[config.mk]
export PLATFORM = ihp-sg13g2
export DESIGN_NAME = oflow_bbox_dispatch_flat
export DESIGN_NICKNAME = d
export VERILOG_FILES = /design/src/rtl/oflow_bbox_dispatch_pkg.sv /design/src/rtl/oflow_bbox_dispatch_if.sv /design/src/rtl/oflow_done_collector.sv /design/src/rtl/oflow_bbox_dispatch.sv /design/src/flat_wrapper.sv
export SDC_FILE = /design/constraint.sdc
export NUM_CORES = 1
export LEC_CHECK = 0
export ABC_AREA = 1
export CORE_MARGIN = 20
export CORE_UTILIZATION = 60
export DETAILED_ROUTE_END_ITERATION = 8
export DONT_BUFFER_PORTS = 1
export PLACE_DENSITY_LB_ADDON = 0.25
export SLEW_MARGIN = 10
export SYNTH_ARGS = -nofsm -noshare
export SYNTH_HDL_FRONTEND = slang
export SYNTH_SLANG_ARGS = --single-unit
[constraint.sdc]
create_clock -name clk -period 1.3 [get_ports clk]
set_clock_uncertainty 0.05 [all_clocks]
set_input_delay 0.13 -clock clk [delete_from_list [all_inputs] [get_ports clk]]
set_output_delay 0.13 -clock clk [all_outputs]
set_load 0.005 [all_outputs]
[src/rtl/oflow_bbox_dispatch_pkg.sv]
// oflow_bbox_dispatch_pkg: shared widths, FSM state type and elaboration helpers
// for the bbox dispatcher. The `BBOX_VECTOR_SIZE and `SET_LEN defines live here too.
`ifndef OFLOW_BBOX_DISPATCH_DEFS
`define OFLOW_BBOX_DISPATCH_DEFS
`define BBOX_VECTOR_SIZE 32
`define SET_LEN 10
`endif

package oflow_bbox_dispatch_pkg;

  typedef enum logic [2:0] {
    IDLE    = 3'd0,
    LOAD    = 3'd1,
    FIRE    = 3'd2,
    FE_WAIT = 3'd3,
    DONE    = 3'd4
  } disp_state_e;

  // Width of the slot pointer for a given PE count (at least one bit).
  function automatic int slot_width(input int num_pe);
    return (num_pe <= 1) ? 1 : $clog2(num_pe);
  endfunction

  // Constant reciprocal ceil(2^shift / num_pe); folded at elaboration so the
  // set count becomes a constant multiply plus shift (a pure shift for powers of 2).
  function automatic logic [63:0] set_recip(input int num_pe, input int shift);
    return ((64'd1 << shift) + 64'(num_pe) - 64'd1) / 64'(num_pe);
  endfunction

endpackage

[src/rtl/oflow_bbox_dispatch_if.sv]
// oflow_bbox_dispatch_if: DMA bbox stream (valid/ready/data) into the dispatcher.
interface oflow_bbox_dispatch_if;
  import oflow_bbox_dispatch_pkg::*;

  logic                          bbox_valid;
  logic                          bbox_ready;
  logic [`BBOX_VECTOR_SIZE-1:0]  bbox_data;

  modport master (output bbox_valid, output bbox_data, input bbox_ready);
  modport slave  (input bbox_valid, input bbox_data, output bbox_ready);
endinterface

[src/rtl/oflow_done_collector.sv]
// oflow_done_collector: sticky accumulation of per-PE done_fe while collecting,
// restricted to the PEs in the current set's mask.
module oflow_done_collector
  import oflow_bbox_dispatch_pkg::*;
#(
  parameter int NUM_PE = 4
) (
  input  logic              clk,
  input  logic              reset_N,
  input  logic              collect,
  input  logic [NUM_PE-1:0] done_fe,
  input  logic [NUM_PE-1:0] mask,
  output logic              all_done
);

  logic [NUM_PE-1:0] sticky_r;
  logic [NUM_PE-1:0] hit_s;

  // Same-cycle done pulses count, so the FSM can leave on the edge they arrive.
  assign hit_s    = (sticky_r | done_fe) & mask;
  assign all_done = collect && (hit_s == mask);

  // Sticky register: accumulates only while collecting, otherwise held clear.
  always_ff @(posedge clk) begin
    if (reset_N) begin
      sticky_r <= '0;
    end else if (collect) begin
      sticky_r <= hit_s;
    end else begin
      sticky_r <= '0;
    end
  end

endmodule

[src/rtl/oflow_bbox_dispatch.sv]
// oflow_bbox_dispatch: splits a frame of bboxes from the DMA stream into sets of
// up to NUM_PE, fires the PEs per set and waits for all of them before the next.
// Optional feature macro: OFLOW_DISPATCH_PERF_CNT_EN adds the stall_cnt output.
module oflow_bbox_dispatch
  import oflow_bbox_dispatch_pkg::*;
#(
  parameter int NUM_PE  = 4,
  parameter int CNT_LEN = 10
) (
  input  logic                                     clk,
  input  logic                                     reset_N,
  input  logic                                     frame_start,
  input  logic [CNT_LEN-1:0]                       num_of_bboxes,
  oflow_bbox_dispatch_if.slave                     dma,
  output logic [NUM_PE-1:0][`BBOX_VECTOR_SIZE-1:0] bboxes_to_pe,
  output logic [NUM_PE-1:0]                        start_fe,
  input  logic [NUM_PE-1:0]                        done_fe,
  output logic [NUM_PE-1:0]                        pe_valid_mask,
  output logic [`SET_LEN-1:0]                      num_of_sets,
  output logic [`SET_LEN-1:0]                      set_idx,
  output logic                                     busy,
  output logic                                     done_dispatch
`ifdef OFLOW_DISPATCH_PERF_CNT_EN
  ,
  output logic [31:0]                              stall_cnt
`endif
);

  localparam int          SLOT_W = slot_width(NUM_PE);
  localparam int          RSH    = CNT_LEN + 9;
  localparam logic [63:0] RECIP  = set_recip(NUM_PE, RSH);

  disp_state_e          state_r, state_nxt_s;
  logic [CNT_LEN-1:0]   remaining_r, remaining_nxt_s;
  logic [SLOT_W-1:0]    slot_r, slot_nxt_s;
  logic [NUM_PE-1:0]    mask_nxt_s;
  logic [`SET_LEN-1:0]  set_idx_nxt_s, sets_nxt_s, sets_calc_s;
  logic                 xfer_s, last_beat_s, all_done_s;

  assign xfer_s      = (state_r == LOAD) && dma.bbox_valid && dma.bbox_ready;
  assign last_beat_s = (slot_r == SLOT_W'(NUM_PE - 1)) || (remaining_r == CNT_LEN'(1));
  // ceil(n / NUM_PE) = ((n + NUM_PE - 1) * RECIP) >> RSH, exact over the count range.
  assign sets_calc_s = `SET_LEN'(((64'(num_of_bboxes) + 64'(NUM_PE - 1)) * RECIP) >> RSH);

  oflow_done_collector #(.NUM_PE(NUM_PE)) u_done_collector (
    .clk      (clk),
    .reset_N  (reset_N),
    .collect  (state_r == FE_WAIT),
    .done_fe  (done_fe),
    .mask     (pe_valid_mask),
    .all_done (all_done_s)
  );

  // State register.
  always_ff @(posedge clk) begin
    if (reset_N) begin
      state_r <= IDLE;
    end else begin
      state_r <= state_nxt_s;
    end
  end

  // Next-state decode.
  always_comb begin
    state_nxt_s = state_r;
    case (state_r)
      IDLE: begin
        if (frame_start) begin
          state_nxt_s = (num_of_bboxes == '0) ? DONE : LOAD;
        end else begin
          state_nxt_s = IDLE;
        end
      end
      LOAD: begin
        if (xfer_s && last_beat_s) begin
          state_nxt_s = FIRE;
        end else begin
          state_nxt_s = LOAD;
        end
      end
      FIRE:    state_nxt_s = FE_WAIT;
      FE_WAIT: begin
        if (all_done_s) begin
          state_nxt_s = (remaining_r != '0) ? LOAD : DONE;
        end else begin
          state_nxt_s = FE_WAIT;
        end
      end
      DONE:    state_nxt_s = IDLE;
      default: state_nxt_s = IDLE;
    endcase
  end

  // Frame/set bookkeeping for the next cycle.
  always_comb begin
    remaining_nxt_s = remaining_r;
    slot_nxt_s      = slot_r;
    mask_nxt_s      = pe_valid_mask;
    set_idx_nxt_s   = set_idx;
    sets_nxt_s      = num_of_sets;
    if ((state_r == IDLE) && frame_start) begin
      remaining_nxt_s = num_of_bboxes;
      slot_nxt_s      = '0;
      mask_nxt_s      = '0;
      set_idx_nxt_s   = '0;
      sets_nxt_s      = sets_calc_s;
    end else if (xfer_s) begin
      mask_nxt_s[slot_r] = 1'b1;
      slot_nxt_s         = slot_r + SLOT_W'(1);
      remaining_nxt_s    = remaining_r - CNT_LEN'(1);
    end else if ((state_r == FE_WAIT) && all_done_s && (remaining_r != '0)) begin
      slot_nxt_s    = '0;
      mask_nxt_s    = '0;
      set_idx_nxt_s = set_idx + `SET_LEN'(1);
    end else begin
      remaining_nxt_s = remaining_r;
    end
  end

  // Counters and registered control outputs, decoded from the next state.
  always_ff @(posedge clk) begin
    if (reset_N) begin
      remaining_r    <= '0;
      slot_r         <= '0;
      pe_valid_mask  <= '0;
      set_idx        <= '0;
      num_of_sets    <= '0;
      dma.bbox_ready <= 1'b0;
      busy           <= 1'b0;
      start_fe       <= '0;
      done_dispatch  <= 1'b0;
    end else begin
      remaining_r    <= remaining_nxt_s;
      slot_r         <= slot_nxt_s;
      pe_valid_mask  <= mask_nxt_s;
      set_idx        <= set_idx_nxt_s;
      num_of_sets    <= sets_nxt_s;
      dma.bbox_ready <= (state_nxt_s == LOAD);
      busy           <= (state_nxt_s != IDLE);
      start_fe       <= (state_nxt_s == FIRE) ? mask_nxt_s : '0;
      done_dispatch  <= (state_nxt_s == DONE);
    end
  end

  // Per-PE bbox holding registers; only an accepted beat overwrites its slot.
  always_ff @(posedge clk) begin
    if (reset_N) begin
      bboxes_to_pe <= '0;
    end else if (xfer_s) begin
      bboxes_to_pe[slot_r] <= dma.bbox_data;
    end else begin
      bboxes_to_pe <= bboxes_to_pe;
    end
  end

`ifdef OFLOW_DISPATCH_PERF_CNT_EN
  logic stall_tick_s;
  assign stall_tick_s = ((state_r == LOAD) && !dma.bbox_valid) || (state_r == FE_WAIT);

  // Saturating stall counter, restarted by an accepted frame_start.
  always_ff @(posedge clk) begin
    if (reset_N) begin
      stall_cnt <= 32'd0;
    end else if ((state_r == IDLE) && frame_start) begin
      stall_cnt <= 32'd0;
    end else if (stall_tick_s && (stall_cnt != 32'hFFFF_FFFF)) begin
      stall_cnt <= stall_cnt + 32'd1;
    end else begin
      stall_cnt <= stall_cnt;
    end
  end
`endif

endmodule
[src/flat_wrapper.sv]
// flat-port wrapper written by rule: the top's interface ports become plain ports
module oflow_bbox_dispatch_flat import oflow_bbox_dispatch_pkg::*;
#(
  parameter int NUM_PE  = 4,
  parameter int CNT_LEN = 10
)
  (clk, reset_N, frame_start, num_of_bboxes, bboxes_to_pe, start_fe, done_fe, pe_valid_mask, num_of_sets, set_idx, busy, done_dispatch, dma_bbox_valid, dma_bbox_data, dma_bbox_ready);
  oflow_bbox_dispatch_if dma_i ();
  input  logic clk;
  input  logic reset_N;
  input  logic frame_start;
  input  logic [CNT_LEN-1:0] num_of_bboxes;
  output logic [NUM_PE-1:0][`BBOX_VECTOR_SIZE-1:0] bboxes_to_pe;
  output logic [NUM_PE-1:0] start_fe;
  input  logic [NUM_PE-1:0] done_fe;
  output logic [NUM_PE-1:0] pe_valid_mask;
  output logic [`SET_LEN-1:0] num_of_sets;
  output logic [`SET_LEN-1:0] set_idx;
  output logic busy;
  output logic done_dispatch;
  input wire logic [$bits(dma_i.bbox_valid)-1:0] dma_bbox_valid;
  input wire logic [$bits(dma_i.bbox_data)-1:0] dma_bbox_data;
  output wire logic [$bits(dma_i.bbox_ready)-1:0] dma_bbox_ready;
  assign dma_i.bbox_valid = dma_bbox_valid;
  assign dma_i.bbox_data = dma_bbox_data;
  assign dma_bbox_ready = dma_i.bbox_ready;
  oflow_bbox_dispatch #(.NUM_PE(NUM_PE), .CNT_LEN(CNT_LEN)) u_core (.clk(clk), .reset_N(reset_N), .frame_start(frame_start), .num_of_bboxes(num_of_bboxes), .dma(dma_i), .bboxes_to_pe(bboxes_to_pe), .start_fe(start_fe), .done_fe(done_fe), .pe_valid_mask(pe_valid_mask), .num_of_sets(num_of_sets), .set_idx(set_idx), .busy(busy), .done_dispatch(done_dispatch));
endmodule
==> qor.csv, run 1 <==
metric;value;unit
die_y;192;um
peakVddDrop;0.0410;V
vias;6973;
critical_path.max_fanout;8;
synth_cell_type_count;34;
crit_path_max_incr_delay;0.21;ns
path_class;register to register;
route.detailed.drc;0;
r2r-start;u_core.state_r[2]$_SDFF_PP0_;
design_area;18600;sq um
grt_usage;0.123;
leakage;397;nW
rsz0062_at_grt;true;
pre_cts_ws;-0.0713;ns
cts_num_sinks;176;
num_io_pins;209;
path_clk_slew;0.03;ns
cpMostUsedCell;nand2_2;
firstDrtPassIters;5;
r2r_slack;-0.03;ns
hold_end;u_core.num_of_sets[0]$_SDFFE_PP0P_;
final_util;0.832;
netlist_instances;771;
portBuffers;0;
status;complete, but fails checks;
taps;0;
endpoint_kind;register;
synthToLayoutAreaGrowth;34.1;%
syn_avg_cell_area;18.0;sq um
hp-start;num_of_bboxes[1];
hold_viol;0;
final_cells;1134;
worstSkewPairLatency;0.38;ns
worst_pin_slew;0.213;ns
cap_violations;0;
antenna_found_initial;0;
hold_path.class;primary input to register;
synth-compound-area-share;0.207;
r2r-end;u_core.bboxes_to_pe[109]$_SDFFE_PP0P_;
place_area;15600;sq um
synth-xor-area-share;0.00733;
dp.cells;998;
setup-violations-final;2;
grt_pass1_wl;50500;um
clockBufferDepth;3;
slew_violations;0;
yosysWarnings;1;
critPathTopFamily;simple AND/OR/NAND/NOR gates;
routed_wl;35400;um
multi_input_area;4330;sq um
antenna_left;0;
drive_above_1_share;0.135;
final_nets;1170;
critPathLaunchType;register;
period_share;1.02;
cts_inserted_buffers;49;
power_density;728;nW/um^2
dpl.hpwl;24700;um
grt_max_degree;19;
fmaxAchievable;755;MHz
floorplan.die.width;192;um
violations;max-fanout violations, negative setup slack;
synthFlopType;dfrbpq_1;
fillers;735;
dieArea;36900;sq um
rows;39;
yosysSeqAreaShare;0.622;
start_util;0.620;
post_drt_wl_per_cell;31.2;um
drv_fanout;1;
hold_depth;4;
ys_seq_elements;176;
synth_comb_area_leader;compound AO/OA/AOI/OAI gates;
cts_tree;built;
worst-path-buf-inv;4;
root_buffer;buf_8;
via_per_inst;6.15;
grt_overflow;0;
netlist_area;13900;sq um
period_minus_slack;1.33;ns
fin_ws;-0.0253;ns
relSlewSlack;0.915;
grt_pass1_vias;6531;
yosys.area_share.simple;0.0928;
n_antenna_cell;0;
register_area;8620;sq um
core;22400;sq um
worstPathArrival;1.51;ns
cp_cell_sequence;inv_4, nand2_2, nor3_2, nand2_2, nor2b_2, buf_2, buf_8, buf_4, o21ai_1, a21oi_1;
gp_routability_congestion;0.553;
crit_slowest_cell;dfrbpq_2;
reg2regPathDepth;10;
worstPathRequired;1.49;ns
drt_iter0_drc;613;
htree_levels;5;
synthMuxAreaShare;0;
through the flow:
stage | setup TNS [ns] | power, mW | hold slack (ns)
6_report | -0.0309 | 13.5 | 0.0323
5_1_grt | -2.67 | 13.9 | 0.0471
4_1_cts | -0.0443 | 13.5 | 0.00165
3_5_place_dp | -1.03 | 7.94 | 0.151
3_3_place_gp | -0.0298 | 7.92 | 0.147
2_1_floorplan | 0 | 7.82 | 0.191
cell usage in the layout, fill, tap and decap left out, types with 6 or more instances in the layout:
master / instances
buf_8: 61
nor2_1: 39
buf_4: 9
a22oi_1: 9
nor2_2: 12
nor3_1: 11
nand2_1: 37
inv_1: 83
dlygate4sd3_1: 49
buf_1: 67
dfrbpq_1: 175
nor3_2: 8
a21oi_1: 148
nand3_1: 16
nand2_2: 8
buf_2: 22
tiehi: 176
o21ai_1: 149
buf_16: 18
xnor2_1: 6
worst reg2reg max path, delay by kind of cell (launching register included):
| kind | cells | stage delay, ns |
|---|---|---|
| buffers and inverters | 4 | 0.36 |
| flip-flops | 1 | 0.21 |
| AO/OA/AOI/OAI | 2 | 0.18 |
| AND/OR/NAND/NOR | 4 | 0.41 |
cells in the mapped netlist (2+ instances only):
cell      count  area, sq um
nand2_2       6         65.3
a22oi_1       9         97.6
xnor2_1       6         87.1
a21oi_1     151         1370
nand2_1      39          283
buf_2        24          218
inv_4         2         21.8
inv_1        67          365
buf_1        17          123
nor3_1       15          136
nand2b_1      4         36.3
nor2_2        7         76.2
dfrbpq_1    176         8620
nand3_1      16          145
nor3_2        4         65.3
a21o_1        2         25.4
nor2b_2       4         50.8
o21ai_1     149         1350
nor2_1       44          319
buf_8         5          118
and2_1        4         36.3
buf_4         8          116
registers in the layout, indices dropped and copies added (netlist names):
register                          cells
u_core.busy                           1
u_core.state_r                        3
u_core.remaining_r                   10
u_core.bboxes_to_pe                 128
u_core.num_of_sets                    9
u_core.start_fe                       4
u_core.slot_r                         2
u_core.dma.bbox_ready                 1
u_core.pe_valid_mask                  4
u_core.u_done_collector.sticky_r      4
u_core.set_idx                       10
cells by family (layout without fill, tap and decap cells):
group,Yosys count,after routing
AO/OA/AOI/OAI,313,313
buffers and inverters,124,312
XOR/XNOR,7,7
other,2,177
AND/OR/NAND/NOR,149,149
flip-flops,176,176
cell type report:
cell class                      instances  share of cell area
Sequential cell                       176               0.464
Tie cell                              177              0.0691
Multi-Input combinational cell        469               0.233
Clock inverter                         16             0.00468
Inverter                               70              0.0212
Timing Repair Buffer                  177               0.127
Clock buffer                           49              0.0809
routing by layer:
layer,GRT usage,share of wire,wire length (um)
Metal5,0,0.000028,1
Metal4,0.00452,0.052,1830
Metal3,0.170,0.39,13800
Metal2,0.336,0.56,19700
what timing repair did:
item | 4_1_cts | 5_1_grt
resized for setup | 12 | 60
gates cloned | 0 | 0
pin swaps | 2 | 19
setup endpoints to repair | 44 | 99
hold endpoints to repair | 162 | 0
hold buffers | 49 | 0
setup buffers | 4 | 16
power by group:
part           switching [mW]  total, mW  internal [mW]
clock                    1.79       5.48           3.69
combinational           0.346      0.557          0.211
sequential             0.0490       7.49           7.44
how the worst max path moves through the flow:
stage / end / depth (start not counted) / startpoint
after detailed placement: u_core.bboxes_to_pe[9]$_SDFFE_PP0P_ / 9 / u_core.state_r[2]$_SDFF_PP0_
after CTS: u_core.bboxes_to_pe[43]$_SDFFE_PP0P_ / 8 / u_core.state_r[0]$_SDFF_PP0_
after floorplan: u_core.set_idx[5]$_SDFFE_PP0P_ / 11 / u_core.state_r[2]$_SDFF_PP0_
after global placement: u_core.bboxes_to_pe[20]$_SDFFE_PP0P_ / 9 / u_core.state_r[2]$_SDFF_PP0_
after global routing: u_core.bboxes_to_pe[109]$_SDFFE_PP0P_ / 9 / u_core.dma.bbox_ready$_SDFF_PP0_
final: u_core.bboxes_to_pe[109]$_SDFFE_PP0P_ / 10 / u_core.state_r[2]$_SDFF_PP0_
(Power assumes the default switching activity.)
==> run 2: changes to the inputs <==
- ABC_AREA: 1 -> default
==> qor.csv, run 2 <==
metric;value;unit;change
hold_depth;1;;was 4
worstSkewPairLatency;0.37;ns;was 0.38 ns
period_share;0.972;;was 1.02
cts_num_sinks;176;;unchanged
gp_routability_congestion;0.542;;was 0.553
routed_wl;32600;um;was 35400 um
fmaxAchievable;791;MHz;was 755 MHz
grt_overflow;0;;unchanged
route.detailed.drc;0;;unchanged
worst_pin_slew;0.232;ns;was 0.213 ns
start_util;0.612;;was 0.620
rsz0062_at_grt;true;;unchanged
yosysSeqAreaShare;0.577;;was 0.622
core;24400;sq um;was 22400 sq um
reg2regPathDepth;6;;was 10
wl_metal3;14100;um;was 13800 um
pre_cts_ws;-0.0414;ns;was -0.0713 ns
endpoint_kind;register;;unchanged
top_regs;u_core.bboxes_to_pe (128), u_core.remaining_r (10), u_core.set_idx (10);;unchanged
final_cells;1156;;was 1134
num_io_pins;209;;unchanged
vias;6634;;was 6973
hold_path.class;primary input to register;;unchanged
critPathLaunchType;register;;unchanged
path_clk_slew;0.03;ns;about the same
yosysWarnings;1;;unchanged
fin_ws;0.0363;ns;was -0.0253 ns
leakage;482;nW;was 397 nW
dieArea;39100;sq um;was 36900 sq um
grt_max_degree;147;;was 19
portBuffers;0;;unchanged
floorplan.die.width;198;um;was 192 um
via_per_inst;5.74;;was 6.15
firstDrtPassIters;4;;was 5
relSlewSlack;0.907;;was 0.915
synth_area_leaders;dfrbpq_1, a21oi_1, nand2_1;;was dfrbpq_1, a21oi_1, o21ai_1
holdWs;-0.231;ns;was 0.0323 ns
clockBufferDepth;3;;unchanged
setup-violations-final;0;;was 2
netlist_area;14900;sq um;was 13900 sq um
post_drt_wl_per_cell;28.2;um;was 31.2 um
antenna_left;0;;unchanged
synthToLayoutAreaGrowth;25.1;%;was 34.1%
yosys-top-cells-count;nand2_1, dfrbpq_1, a21oi_1;;was dfrbpq_1, a21oi_1, o21ai_1
worstPathRequired;1.49;ns;about the same
antenna_found_initial;0;;unchanged
design_area;18700;sq um;was 18600 sq um
status;complete, but fails checks;;unchanged
slew_violations;0;;unchanged
critical_path.max_fanout;8;;unchanged
totalPowerFinal;13.4;mW;was 13.5 mW
taps;0;;unchanged
final_common_cell;nand2_1;;was tiehi
n_antenna_cell;0;;unchanged
r2r_slack;0.04;ns;was -0.03 ns
top_register;u_core.bboxes_to_pe;;unchanged
dpl.hpwl;23500;um;was 24700 um
grt_usage;0.109;;was 0.123
syn_avg_cell_area;17.8;sq um;was 18.0 sq um
layout_common_cells;nand2_1, tiehi, dfrbpq_1;;was tiehi, dfrbpq_1, o21ai_1
path_class;register to register;;unchanged
hold_end;u_core.remaining_r[9]$_SDFFE_PP0P_;;was u_core.num_of_sets[0]$_SDFFE_PP0P_
hp-start;reset_N;;was num_of_bboxes[1]
synthFlopType;dfrbpq_1;;unchanged
synth_top_cell_by_area;dfrbpq_1;;unchanged
r2r-end;u_core.set_idx[2]$_SDFFE_PP0P_;;was u_core.bboxes_to_pe[109]$_SDFFE_PP0P_
fillers;992;;was 735
wl_metal4;775;um;was 1830 um
place_area;16100;sq um;was 15600 sq um
r2r-start;u_core.state_r[1]$_SDFF_PP0_;;was u_core.state_r[2]$_SDFF_PP0_
die_y;198;um;was 192 um
grt_pass1_vias;6554;;was 6531
final_nets;1192;;was 1170
drt_iter0_drc;329;;was 613
period_minus_slack;1.26;ns;was 1.33 ns
cap_violations;0;;unchanged
rows;41;;was 39
ys_seq_elements;176;;unchanged
worstPathArrival;1.46;ns;was 1.51 ns
largest_reg_flops;128;;unchanged
dp.cells;1032;;was 998
peakVddDrop;0.0363;V;was 0.0410 V
netlist_instances;841;;was 771
cts_tree;built;;unchanged
hold_viol;144;;was 0
synth_cell_type_count;37;;was 34
drv_fanout;1;;unchanged
synth_most_common_cell;nand2_1;;was dfrbpq_1
htree_levels;5;;unchanged
violations;negative hold slack, max-fanout violations;;was max-fanout violations, negative setup slack
synth_top_area_frac;0.577;;was 0.622
root_buffer;buf_8;;unchanged
power_density;717;nW/um^2;was 728 nW/um^2
drive_above_1_share;0.174;;was 0.135
grt_pass1_wl;48500;um;was 50500 um
cts_inserted_buffers;49;;unchanged
wirelength_metal2;17800;um;was 19700 um
[run 2: worst max-delay path by stage]
stage                                       startpoint                                   end  slack (ns)  cells past startpoint
after floorplan           u_core.state_r[1]$_SDFF_PP0_  u_core.bboxes_to_pe[35]$_SDFFE_PP0P_        0.09                      7
after global placement    u_core.state_r[1]$_SDFF_PP0_  u_core.bboxes_to_pe[41]$_SDFFE_PP0P_      -0.006                      7
after detailed placement  u_core.state_r[1]$_SDFF_PP0_  u_core.bboxes_to_pe[50]$_SDFFE_PP0P_       -0.04                      7
after CTS                 u_core.state_r[1]$_SDFF_PP0_  u_core.bboxes_to_pe[15]$_SDFFE_PP0P_       0.003                      7
after global routing      u_core.state_r[1]$_SDFF_PP0_        u_core.set_idx[9]$_SDFFE_PP0P_       -0.03                      6
final                     u_core.state_r[1]$_SDFF_PP0_        u_core.set_idx[2]$_SDFFE_PP0P_        0.04                      6
[run 2: stage by stage]
step,utilization,setup TNS [ns]
6_report,0.766,0
3_5_place_dp,0.661,-0.190
5_1_grt,0.766,-0.238
4_1_cts,0.759,0
2_1_floorplan,-,0
3_3_place_gp,0.661,-0.0111
[run 2: critical path: stages, from the launching register on]
cell	delay (ns)
dfrbpq_2	0.20
or2_1	0.14
buf_1	0.13
or2_1	0.15
nand2_2	0.19
buf_1	0.19
a21oi_1	0.09
[run 2: final cells by class]
| type | instances | area (sq um) | area share |
|---|---|---|---|
| sequential | 176 | 8630 | 0.462 |
| timing repair buffer | 140 | 1710 | 0.0918 |
| tie | 177 | 1280 | 0.0688 |
| clock inverter | 16 | 87.1 | 0.00466 |
| inverter | 13 | 70.8 | 0.00379 |
| clock buffer | 49 | 1500 | 0.0805 |
| multi-input combinational | 585 | 5400 | 0.289 |
[run 2: kinds of logic after synthesis]
group	count (synthesis)	synth area share
compound gates	195	0.122
buf+inv	78	0.0612
other cells	2	0.000972
mux	1	0.00121
xor+xnor	8	0.00777
simple gates	381	0.229
flops	176	0.577
[run 2: repair_timing]
| item | in CTS | in global routing |
|---|---|---|
| setup buffers | 2 | 10 |
| endpoints found under the setup margin | 26 | 124 |
| hold endpoints to repair | 157 | 134 |
| hold buffers | 47 | 1 |
| pin swaps | 2 | 10 |
| gates resized for setup | 1 | 18 |
[run 2: power by group]
part / switching [mW] / internal (mW)
clock network: 1.75 / 3.69
logic: 0.277 / 0.189
registers: 0.0487 / 7.44
total: 2.07 / 11.3
[run 2: layer usage]
metal,part of all wire,GRT usage
Metal2,0.54,0.282
Metal3,0.43,0.169
Metal4,0.024,0
Metal5,0.00021,0
==> run 3: changes to the inputs <==
- clock period: 1.3 -> 1.54 ns (I/O delays scaled with it)
==> qor.csv, run 3 (same netlist as run 2, synthesis figures left out) <==
metric;value;unit;change
routed_wl;34200;um;was 32600 um
critPathLaunchType;register;;unchanged
setup.worst_path.end;u_core.num_of_sets[2]$_SDFFE_PP0P_;;was u_core.set_idx[2]$_SDFFE_PP0P_
violations;max-fanout violations;;was negative hold slack, max-fanout violations
endpoint_kind;register;;unchanged
r2r-end;u_core.num_of_sets[2]$_SDFFE_PP0P_;;was u_core.set_idx[2]$_SDFFE_PP0P_
crit_slowest_cell;dfrbpq_1;;was dfrbpq_2
r2r-start;u_core.state_r[1]$_SDFF_PP0_;;unchanged
relSlewSlack;0.873;;was 0.907
route.detailed.drc;0;;unchanged
core;24400;sq um;unchanged
cp_cell_sequence;or2_1, buf_1, nor2_2, buf_8, buf_1, buf_1, nor2_1, nor3_1;;was or2_1, buf_1, or2_1, nand2_2, buf_1, a21oi_1
switching_share;0.160;;was 0.155
hold_path.class;primary input to register;;unchanged
layout_common_cells;nand2_1, dfrbpq_1, tiehi;;was nand2_1, tiehi, dfrbpq_1
path_clk_slew;0.03;ns;about the same
worst-path-buf-inv;4;;was 2
rows;41;;unchanged
crit_path_max_incr_delay;0.23;ns;was 0.20 ns
top_regs;u_core.bboxes_to_pe (128), u_core.remaining_r (10), u_core.set_idx (10);;unchanged
leakage;494;nW;was 482 nW
firstDrtPassIters;4;;unchanged
grt_pass1_wl;50200;um;was 48500 um
antenna_left;0;;unchanged
setup-tns-final;0;ns;unchanged
cpMostUsedCell;buf_1;;
clockPowerShare;0.406;;about the same
pwr-share-seq;0.555;;was 0.559
critPathTopFamily;simple AND/OR/NAND/NOR gates;;unchanged
period_share;0.958;;was 0.972
slew_violations;0;;unchanged
vias;6623;;was 6634
fillers;983;;was 992
worstPathRequired;1.71;ns;was 1.49 ns
critical_path.max_fanout;8;;unchanged
internal-power;9.57;mW;was 11.3 mW
pwr-share-comb;0.039;;was 0.035
dieArea;39100;sq um;unchanged
period_minus_slack;1.47;ns;was 1.26 ns
portBuffers;0;;unchanged
status;complete, but fails checks;;unchanged
drt_iter0_drc;400;;was 329
grt_pass1_vias;6601;;was 6554
hp-start;reset_N;;unchanged
reg2regPathDepth;8;;was 6
n_antenna_cell;0;;unchanged
setup-violations-final;0;;unchanged
grt_max_degree;147;;unchanged
power.switching;1.83;mW;was 2.07 mW
path_class;register to register;;unchanged
worstPathArrival;1.65;ns;was 1.46 ns
floorplan.die.width;198;um;unchanged
antenna_found_initial;0;;unchanged
r2r_slack;0.07;ns;was 0.04 ns
root_buffer;buf_8;;unchanged
start_util;0.612;;unchanged
cap_violations;0;;unchanged
post_drt_wl_per_cell;29.9;um;was 28.2 um
cts_tree;built;;unchanged
final_common_cell;nand2_1;;unchanged
worst_pin_slew;0.319;ns;was 0.232 ns
cp.depth;8;;was 6
startpoint;u_core.state_r[1]$_SDFF_PP0_;;unchanged
worstSkewPairLatency;0.37;ns;about the same
drive_above_1_share;0.161;;was 0.174
totalPowerFinal;11.4;mW;was 13.4 mW
power_density;615;nW/um^2;was 717 nW/um^2
dpl.hpwl;24300;um;was 23500 um
final_nets;1178;;was 1192
via_per_inst;5.80;;was 5.74
clockBufferDepth;3;;unchanged
largest_reg_flops;128;;unchanged
cts_num_sinks;176;;unchanged
grt_overflow;0;;unchanged
peakVddDrop;0.0135;V;was 0.0363 V
htree_levels;5;;unchanged
num_io_pins;209;;unchanged
synthToLayoutAreaGrowth;24.1;%;was 25.1%
hold_viol;0;;was 144
cts_inserted_buffers;49;;unchanged
gp_routability_congestion;0.544;;was 0.542
taps;0;;unchanged
top_register;u_core.bboxes_to_pe;;unchanged
grt_usage;0.114;;was 0.109
drv_fanout;3;;was 1
die_y;198;um;unchanged
fmaxAchievable;678;MHz;was 791 MHz
-- run 3: cell types whose count changed in the layout (fill, tap and decap cells not counted), sizes merged --
cell / before / now
dlygate4sd3: 48 / 54
buf: 141 / 121
-- run 3: metal layers --
layer	vias to the layer above	global-route usage	wire length, um
Metal1	3348	-	-
Metal2	3133	0.302	18600
Metal3	142	0.167	14600
Metal4	0	0.00263	985
Metal5	-	0	0
-- run 3: worst min-delay path by stage --
stage | end | slack [ns] | cells past startpoint
3_3_place_gp | u_core.bboxes_to_pe[99]$_SDFFE_PP0P_ | 0.20 | 1
4_1_cts | u_core.remaining_r[2]$_SDFFE_PP0P_ | -0.19 | 1
3_5_place_dp | u_core.bboxes_to_pe[36]$_SDFFE_PP0P_ | 0.21 | 2
6_report | u_core.state_r[0]$_SDFF_PP0_ | 0.02 | 4
2_1_floorplan | u_core.bboxes_to_pe[10]$_SDFFE_PP0P_ | 0.20 | 2
5_1_grt | u_core.num_of_sets[0]$_SDFFE_PP0P_ | 0.007 | 3
-- run 3: repair_timing --
item / CTS / global route
endpoints found under the setup margin: 0 / 106
hold buffers: 47 / 9
resized for setup: 0 / 2
setup buffers: 0 / 7
hold endpoints to repair: 155 / 67
-- run 3: layout make-up --
cell class                 instances  area [sq um]  share of cell area
clock buffer                      49          1500              0.0811
inverter                          13          70.8             0.00382
sequential                       176          8620               0.465
timing repair buffer             126          1580              0.0852
tie                              177          1280              0.0693
clock inverter                    16          87.1             0.00470
multi-input combinational        585          5390               0.291
-- run 3: worst reg2reg max path, stage by stage, from the launching register on --
cell	delay (ns)
dfrbpq_1	0.23
or2_1	0.23
buf_1	0.13
nor2_2	0.13
buf_8	0.11
buf_1	0.15
buf_1	0.13
nor2_1	0.04
nor3_1	0.13
-- run 3: power groups by stage --
stage	sequential, mW	clock (mW)	combinational, mW
2_1_floorplan	6.36	0	0.242
3_3_place_gp	6.38	0	0.238
3_5_place_dp	6.38	0	0.244
4_1_cts	6.32	4.64	0.368
5_1_grt	6.33	4.84	0.494
6_report	6.32	4.62	0.449
-- run 3: per-stage QoR --
stage / cell area, sq um / utilization / setup WS [ns] / cells / hold slack, ns
final: 18500 / 0.760 / 0.0654 / 1142 / 0.0173
after global routing: 18500 / 0.760 / -0.0496 / 1142 / 0.00720
after CTS: 18300 / 0.749 / 0.0347 / 1126 / -0.189
after detailed placement: 15900 / 0.652 / 0.0672 / 1014 / 0.207
after global placement: 15900 / 0.652 / 0.121 / 1013 / 0.201
after floorplan: 16200 / - / 0.332 / 1016 / 0.203
